===== src/rtl/wb_reg_file_if.sv =====
// wb_reg_file_if
// Bundles the MEM/WB write-back inputs, the two ID-stage read ports and the
// debug/trace outputs of the write-back register file into one interface.
//
// Signals:
//   RegDmOut, RegAluOut  write-back candidates (load data / ALU result)
//   RegRd, RegRegW       destination register and write enable
//   RegMem2R             write-back select (1 = load data, 0 = ALU result)
//   Rs, Rt               read addresses from the ID stage
//   RsData, RtData       combinational read data with write-through bypass
//   WbData               selected write-back value (combinational)
//   WbCount              number of committed writes (registered)
//   LastRd, LastData     destination/data of the most recent commit
//
// Modports:
//   master  drives the pipeline inputs and observes the results
//   slave   the register file itself
interface wb_reg_file_if #(
    parameter int WIDTH = 32
);
    logic [WIDTH-1:0] RegDmOut;
    logic [WIDTH-1:0] RegAluOut;
    logic [4:0]       RegRd;
    logic             RegRegW;
    logic             RegMem2R;
    logic [4:0]       Rs;
    logic [4:0]       Rt;
    logic [WIDTH-1:0] RsData;
    logic [WIDTH-1:0] RtData;
    logic [WIDTH-1:0] WbData;
    logic [31:0]      WbCount;
    logic [4:0]       LastRd;
    logic [WIDTH-1:0] LastData;

    modport master (
        output RegDmOut, RegAluOut, RegRd, RegRegW, RegMem2R, Rs, Rt,
        input  RsData, RtData, WbData, WbCount, LastRd, LastData
    );

    modport slave (
        input  RegDmOut, RegAluOut, RegRd, RegRegW, RegMem2R, Rs, Rt,
        output RsData, RtData, WbData, WbCount, LastRd, LastData
    );
endinterface


===== src/rtl/wb_reg_file.sv =====
// wb_reg_file
// Write-back stage and 32x32 general-purpose register file of the 5-stage
// MIPS pipeline. Selects the write-back value from the MEM/WB outputs,
// commits it to the register array and serves two combinational read ports
// with same-cycle write-through bypass. Register 0 is hardwired to zero.
// A commit counter and last-write trace registers support debug.
//
// Ports:
//   clk   single clock, all state updates on the rising edge
//   rst   synchronous active-high reset; clears registers, counter, trace
//   bus   wb_reg_file_if.slave carrying the MEM/WB inputs, read ports
//         and debug outputs
module wb_reg_file #(
    parameter int DEPTH = 32,
    parameter int WIDTH = 32
) (
    input  logic          clk,
    input  logic          rst,
    wb_reg_file_if.slave  bus
);

    logic [WIDTH-1:0] regs [DEPTH];
    logic [WIDTH-1:0] wbData;
    logic             commit;
    logic [31:0]      wbCountQ;
    logic [4:0]       lastRdQ;
    logic [WIDTH-1:0] lastDataQ;
    logic [WIDTH-1:0] rsData;
    logic [WIDTH-1:0] rtData;

    // Reset suppresses commit so a write presented in the reset cycle is lost
    // and the bypass never forwards it.
    always_comb begin
        wbData = bus.RegMem2R ? bus.RegDmOut : bus.RegAluOut;
        commit = bus.RegRegW && (bus.RegRd != 5'd0) && !rst;
    end

    // Read ports: reset and r0 force zero, then the in-flight commit is
    // forwarded ahead of the array contents.
    always_comb begin
        rsData = '0;
        if (!rst && bus.Rs != 5'd0) begin
            if (commit && bus.RegRd == bus.Rs) begin
                rsData = wbData;
            end else begin
                rsData = regs[bus.Rs];
            end
        end
    end

    always_comb begin
        rtData = '0;
        if (!rst && bus.Rt != 5'd0) begin
            if (commit && bus.RegRd == bus.Rt) begin
                rtData = wbData;
            end else begin
                rtData = regs[bus.Rt];
            end
        end
    end

    // Register array. Entry 0 is only ever written by reset, so it stays zero.
    always_ff @(posedge clk) begin
        if (rst) begin
            for (int i = 0; i < DEPTH; i++) begin
                regs[i] <= '0;
            end
        end else if (commit) begin
            regs[bus.RegRd] <= wbData;
        end
    end

    // Commit counter and last-write trace; the counter wraps modulo 2^32.
    always_ff @(posedge clk) begin
        if (rst) begin
            wbCountQ  <= '0;
            lastRdQ   <= '0;
            lastDataQ <= '0;
        end else if (commit) begin
            wbCountQ  <= wbCountQ + 32'd1;
            lastRdQ   <= bus.RegRd;
            lastDataQ <= wbData;
        end
    end

    assign bus.WbData   = wbData;
    assign bus.RsData   = rsData;
    assign bus.RtData   = rtData;
    assign bus.WbCount  = wbCountQ;
    assign bus.LastRd   = lastRdQ;
    assign bus.LastData = lastDataQ;

endmodule

===== src/flat_wrapper.sv =====
// flat-port wrapper written by rule: the top's interface ports become plain ports
module wb_reg_file_flat 
#(
    parameter int DEPTH = 32,
    parameter int WIDTH = 32
)
  (clk, rst, bus_RegDmOut, bus_RegAluOut, bus_RegRd, bus_RegRegW, bus_RegMem2R, bus_Rs, bus_Rt, bus_RsData, bus_RtData, bus_WbData, bus_WbCount, bus_LastRd, bus_LastData);
  wb_reg_file_if #(.WIDTH(WIDTH)) bus_i ();
  input  logic clk;
  input  logic rst;
  input wire logic [$bits(bus_i.RegDmOut)-1:0] bus_RegDmOut;
  input wire logic [$bits(bus_i.RegAluOut)-1:0] bus_RegAluOut;
  input wire logic [$bits(bus_i.RegRd)-1:0] bus_RegRd;
  input wire logic [$bits(bus_i.RegRegW)-1:0] bus_RegRegW;
  input wire logic [$bits(bus_i.RegMem2R)-1:0] bus_RegMem2R;
  input wire logic [$bits(bus_i.Rs)-1:0] bus_Rs;
  input wire logic [$bits(bus_i.Rt)-1:0] bus_Rt;
  output wire logic [$bits(bus_i.RsData)-1:0] bus_RsData;
  output wire logic [$bits(bus_i.RtData)-1:0] bus_RtData;
  output wire logic [$bits(bus_i.WbData)-1:0] bus_WbData;
  output wire logic [$bits(bus_i.WbCount)-1:0] bus_WbCount;
  output wire logic [$bits(bus_i.LastRd)-1:0] bus_LastRd;
  output wire logic [$bits(bus_i.LastData)-1:0] bus_LastData;
  assign bus_i.RegDmOut = bus_RegDmOut;
  assign bus_i.RegAluOut = bus_RegAluOut;
  assign bus_i.RegRd = bus_RegRd;
  assign bus_i.RegRegW = bus_RegRegW;
  assign bus_i.RegMem2R = bus_RegMem2R;
  assign bus_i.Rs = bus_Rs;
  assign bus_i.Rt = bus_Rt;
  assign bus_RsData = bus_i.RsData;
  assign bus_RtData = bus_i.RtData;
  assign bus_WbData = bus_i.WbData;
  assign bus_WbCount = bus_i.WbCount;
  assign bus_LastRd = bus_i.LastRd;
  assign bus_LastData = bus_i.LastData;
  wb_reg_file #(.DEPTH(DEPTH), .WIDTH(WIDTH)) u_core (.clk(clk), .rst(rst), .bus(bus_i));
endmodule

===== config.mk =====
export PLATFORM = asap7
export DESIGN_NAME = wb_reg_file_flat
export DESIGN_NICKNAME = d
export VERILOG_FILES = /design/src/rtl/wb_reg_file_if.sv /design/src/rtl/wb_reg_file.sv /design/src/flat_wrapper.sv
export SDC_FILE = /design/constraint.sdc
export NUM_CORES = 2
export LEC_CHECK = 0
export BUFFER_PORTS_ARGS = -buffer_cell BUFx2_ASAP7_75t_R
export CORE_ASPECT_RATIO = 0.8
export CORE_MARGIN = 1
export CORE_UTILIZATION = 63
export CORNER = TC
export DETAILED_ROUTE_END_ITERATION = 12
export GPL_TIMING_DRIVEN = 0
export PLACE_DENSITY_LB_ADDON = 0.08
export SLEW_MARGIN = 20
export SYNTH_ARGS = -nofsm -noshare
export SYNTH_HDL_FRONTEND = slang
export SYNTH_SLANG_ARGS = --single-unit

===== constraint.sdc =====
# times in ps, capacitances in fF
create_clock -name clk -period 470 [get_ports clk]
set_input_delay 94 -clock clk [delete_from_list [all_inputs] [get_ports clk]]
set_output_delay 94 -clock clk [all_outputs]
set_load 1 [all_outputs]

# ---- Yosys cells after proc, flatten, opt, wreduce, memory -nomap -nowiden
# Memories as Yosys holds them, arrays and structs flattened.
# Index checks and enable logic that the tools add are counted.
dict set report word_totals {
  reg_bits 69
  mem_bits_rw 1024
  output_inout_bits 165
  n_memories 1
}
# memory words width read_ports rd_ports_with_merged_regs write_ports line_no
set memory_table {}
lappend memory_table {u_core.regs 32 32 2 0 32 wb_reg_file.sv:22} ;# logic [WIDTH-1:0] regs [DEPTH];
dict set report classes {
  add_sub_neg 1
  n_eq_ne 2
  mux 13
  n_reduce_logical 11
}
# operator count
set op_table {}
lappend op_table {{$mux 32} 6}
lappend op_table {{$add 32x1->32 const B} 1}
lappend op_table {{$reduce_or 32->1} 1}
lappend op_table {{$reduce_bool 5->1} 3}
lappend op_table {{$eq 5x5->1} 2}
lappend op_table {{$logic_and 1x1->1} 6}
lappend op_table {{$mux 1} 6}
lappend op_table {{$mux 5} 1}
lappend op_table {{$logic_not 1->1} 1}

# ---- Logic depth before layout (Yosys ltp)
dict set report logic_depth {
  word_depth 8
  ltp_mapped 10
  ltp_nobuf 6
}

# ---- Worst setup path before layout
# OpenSTA, ideal clock, no wires.
dict set report synth_timing {
  path_kind {input-to-output}
  from {input port bus_Rt[0]}
  to {output port bus_RtData[30]}
  t_arrival_ps 356.0
  t_required_ps 376.0
  setup_slack_ps 20.0
  stages 9
  path_buffers 5
  cell_sequence {BUFx2 BUFx3 BUFx2 BUFx2 BUFx2 OA211x2 OR4x1 AO32x1 OR2x2}
}
dict set report synth_between {
  elab_chain_len 4
  elab_cells_between_ends 7
  classes_between {eq/ne: 1; mux: 2; reduce/logical: 3; memory: 1}
}
# element line_no
set synth_rtl {}
lappend synth_rtl {{start: declaration} flat_wrapper.sv:17} ;# input wire logic [$bits(bus_i.Rt)-1:0] bus_Rt;
lappend synth_rtl {{parallel branches: the longest is 3 deep, another holds $mem_v2 32x32} -}
lappend synth_rtl {{$mux 32 *} wb_reg_file.sv:53} ;# if (!rst && bus.Rt != 5'd0) begin
lappend synth_rtl {{end: declaration} flat_wrapper.sv:19} ;# output wire logic [$bits(bus_i.RtData)-1:0] bus_RtData;
# Mark *: on every way between the ends.

# ---- Final worst setup path
dict set report layout_timing {
  from {input port bus_Rs[0]}
  to {output port bus_RsData[19]}
}
dict set report layout_between {
  elab_chain_len 4
  elab_cells_between_ends 7
  classes_between {eq/ne: 1; mux: 2; reduce/logical: 3; memory: 1}
}
# element line_no
set layout_rtl {}
lappend layout_rtl {{start: declaration} flat_wrapper.sv:16} ;# input wire logic [$bits(bus_i.Rs)-1:0] bus_Rs;
lappend layout_rtl {{parallel branches: the longest is 3 deep, another holds $mem_v2 32x32} -}
lappend layout_rtl {{$mux 32 *} wb_reg_file.sv:42} ;# if (!rst && bus.Rs != 5'd0) begin
lappend layout_rtl {{end: declaration} flat_wrapper.sv:18} ;# output wire logic [$bits(bus_i.RsData)-1:0] bus_RsData;
# Marks and branches as above.

==> flow_summary.ini <==
[clock_network]
clk_root_buffer_cell = BUFx16f
htree_levels = 2
cts_tree = done
insertion_delay_ps = 102
cts_sinks = 1061
holdBufCountCts = 0
path_clk_slew_ps = 17
cts_buffers = 55
cts_buffer_depth = 3

[layout]
final_cells = 8382
drive_gt1_share_pct = 34.45
final_nets = 8102
design_area_sq_um = 1016
area_growth_pct = 10.26
postLayoutCoreUtil_pct = 69.94
antenna_cells = 0
nFillCells = 7752

[routing]
drtPass1Iterations = 8
drtIter0Drc = 3288
viasPerCell = 10.66
vias = 89390
drc = 0
routed_wl_microns = 41740
route.m4.wl_microns = 11110
wl_per_cell_microns = 4.980
m3_length_microns = 16140
wl_m2_microns = 10040
postRouteAntennaNets = 0

[sta]
rsz0062_at_grt = yes
setup_viol = 64
hold_viol_final = 0
fin_crit_sh_pct = 109.9
worst_pin_slew_ps = 142.7
post-route-worst-setup-slack_ps = -46.71
slew_headroom_pct = 55.39
max_freq_ghz = 1.935
maxSlewViolCount = 0
fin_skew_ps = 5.805
period_minus_slack_ps = 516.7

[power_and_ir_drop]
powerDensity_nw_per_um2 = 6348
combPwrFrac_pct = 19.4
vdd_drop_max_v = 0.007716
switchingPower_mw = 1.865
p_sw_share_pct = 28.91
p_clk_share_pct = 38.3
total_power_mw = 6.452
leakagePower_nw = 999.8
intPower_mw = 4.586
seq_power_share_pct = 42.2

[logic_synthesis]
synth-simple-area-share_pct = 24.79
synthFlopType = DFFHQNx1
avgSynthCellArea_sq_um = 0.1206
synth.net_count = 7726
synth_comb_area_leader = compound AO/OA/AOI/OAI gates
yosys.area_share.xor_xnor_pct = 0.4887
yosysUniqueCellTypes = 38
syn-cell-area_sq_um = 921.8
synth_fa_ha_area_share_pct = 0
synthCells = 7643
ys_seq_elements = 1061
synth_compound_area_share_pct = 31.34
yosysWarnings = 1
synth-async-reset-ratio_pct = 0
yosysSeqAreaShare_pct = 33.56

[run_status]
outcome = finished with violations
violations = setup timing

[hold_path]
hold_class = in -> reg

[die]
io_pins = 248
die_height_microns = 36.21
start_util_pct = 63.43
placementRows = 126
core_sq_um = 1453
die_x_microns = 44.77
die_area_sq_um = 1621

[place]
placed_cells = 8198
hpwl_microns = 32270
post-place-ws_ps = -122.6
placed_cell_area_sq_um = 948.4
io_buffer_count = 239
routabilityCongestion = 0.8803

[grt]
grt_max_degree = 27
grt_use_total_pct = 29.09
grt_pass1_wl_microns = 53730
grt.overflow.total = 0
first_global_vias = 70460

[setup_path]
cp_data_required_time_ps = 376
cp-end-kind = primary output
cp_max_fo = 10
worstSetupPathType = in -> out
arrival_ps = 423
start_kind = input port

[flow_run]
cap_violations = 0
[metal layers]
layer  GRT usage (%)  part of all wire [%]
M5             13.68                   8.7
M3             48.49                    39
M7                 0                  0.11
M4             27.20                    27
M2             56.18                    24
M6            0.6473                   1.9
[power groups by stage]
stage / Sequential [mW] / Combinational [mW] / Clock (mW)
6_report: 2.72 / 1.25 / 2.47
5_1_grt: 2.72 / 1.22 / 2.50
2_1_floorplan: 2.82 / 0.722 / 0
3_3_place_gp: 2.82 / 1.07 / 0
3_5_place_dp: 2.82 / 1.07 / 0
4_1_cts: 2.73 / 1.15 / 2.43
[Yosys cell counts, types with 2 or more instances]
cell type | number | area share [%]
AND3x1 | 121 | 1.1
OA211x2 | 851 | 11
OAI21x1 | 1009 | 13
OAI22x1 | 17 | 0.27
XNOR2x2 | 22 | 0.38
AOI22x1 | 18 | 0.28
XOR2x2 | 5 | 0.087
AND2x2 | 176 | 1.7
AND4x1 | 8 | 0.089
AO33x2 | 21 | 0.33
AOI211x1 | 18 | 0.34
BUFx2 | 825 | 6.5
NAND2x1 | 827 | 7.8
AOI21x1 | 36 | 0.46
AND5x1 | 2 | 0.025
NOR3x1 | 5 | 0.087
NAND3x1 | 2 | 0.035
OA31x2 | 12 | 0.28
DFFHQNx1 | 1061 | 34
INVx1 | 616 | 2.9
OR5x1 | 48 | 0.61
AO21x1 | 233 | 2.2
OR2x2 | 105 | 1.0
OR4x1 | 117 | 1.3
BUFx3 | 34 | 0.32
OR3x1 | 1098 | 10
AO221x1 | 66 | 1.0
NOR2x1 | 46 | 0.44
AND5x2 | 2 | 0.063
BUFx6f | 3 | 0.047
OA21x2 | 232 | 2.6
[sequential cells by signal, summed over array words and instances (netlist names)]
register             cells
u_core.bus.LastData     32
u_core.bus.LastRd        5
u_core.bus.WbCount      32
u_core.regs            992
[timing repair]
action | CTS | global route
hold endpoints to repair | 0 | 0
gates resized for setup | 759 | 146
setup endpoints to repair | 64 | 64
setup buffers | 38 | 14
gates cloned | 17 | 12
pin swaps | 97 | 111
[stage by stage]
stage	hold slack, ps	setup TNS [ps]
6_report	29.79	-2145
5_1_grt	27.80	-1454
4_1_cts	22.35	-1030
3_5_place_dp	62.51	-6721
3_3_place_gp	62.60	-6630
2_1_floorplan	61.35	0
[placed cells by master (no fill, tap or decap), types with 9 or more instances in the layout]
master    netlist  routed
OR3x1        1098    1076
DFFHQNx1     1061    1061
OAI21x1      1009    1009
OA211x2       851     851
NAND2x1       827     819
BUFx2         825     766
INVx1         616     600
OA21x2        232     232
AO21x1        233     225
BUFx3          34     174
AND2x2        176     166
AND3x1        121     121
OR4x1         117     117
BUFx6f          3     109
OR2x2         105     105
BUFx12f         0      78
BUFx4f          0      70
AO221x1        66      66
BUFx24          0      58
OR5x1          48      45
NOR2x1         46      43
AOI21x1        36      36
XNOR2x2        22      22
OR3x2           0      22
AO33x2         21      21
AOI211x1       18      18
AOI22x1        18      18
OAI22x1        17      17
OA31x2         12      12
INVx3           0      11
AND2x4          1      10
NAND2x2         1       9
[area by class of cell]
| class | instances | area, sq um | share of cell area (%) |
|---|---|---|---|
| Buffer | 861 | 86.88 | 8.549 |
| Clock buffer | 86 | 29.74 | 2.927 |
| Clock inverter | 18 | 2.552 | 0.2511 |
| Inverter | 616 | 27.37 | 2.693 |
| Multi-Input combinational cell | 5104 | 523.9 | 51.55 |
| Sequential cell | 1061 | 309.4 | 30.44 |
| Tap cell | 316 | 9.215 | 0.9067 |
| Timing Repair Buffer | 320 | 27.26 | 2.683 |
[critical path, cell delays in order]
cell	delay, ps
BUFx12f	15
BUFx12f	28
BUFx12f	27
NAND2x2	10
OA211x2	37
AO21x2	37
OR3x2	48
AO221x1	44
OA21x2	33
BUFx3	20
[worst paths after layout]
path / from / end / slack, ps / depth (start not counted)
max reg2reg: u_core.bus.WbCount[9]$_SDFFE_PP0P_ / u_core.bus.WbCount[31]$_SDFFE_PP0P_ / 142 / 6
min reg2reg: u_core.regs[8][2]$_SDFFCE_PN0P_ / u_core.regs[8][2]$_SDFFCE_PN0P_ / 63 / 2
min: bus_RegRd[1] / u_core.bus.LastRd[1]$_SDFFE_PP0P_ / 30 / 2
max: bus_Rs[0] / bus_RsData[19] / -47 / 10
[cell families (layout without fill, tap and decap cells)]
logic type | after synthesis | in the layout
simple gates | 2562 | 2562
xor+xnor | 28 | 28
flops | 1061 | 1061
buf+inv | 1478 | 1901
compound gates | 2514 | 2514
Power figures use the tool's default switching activity.
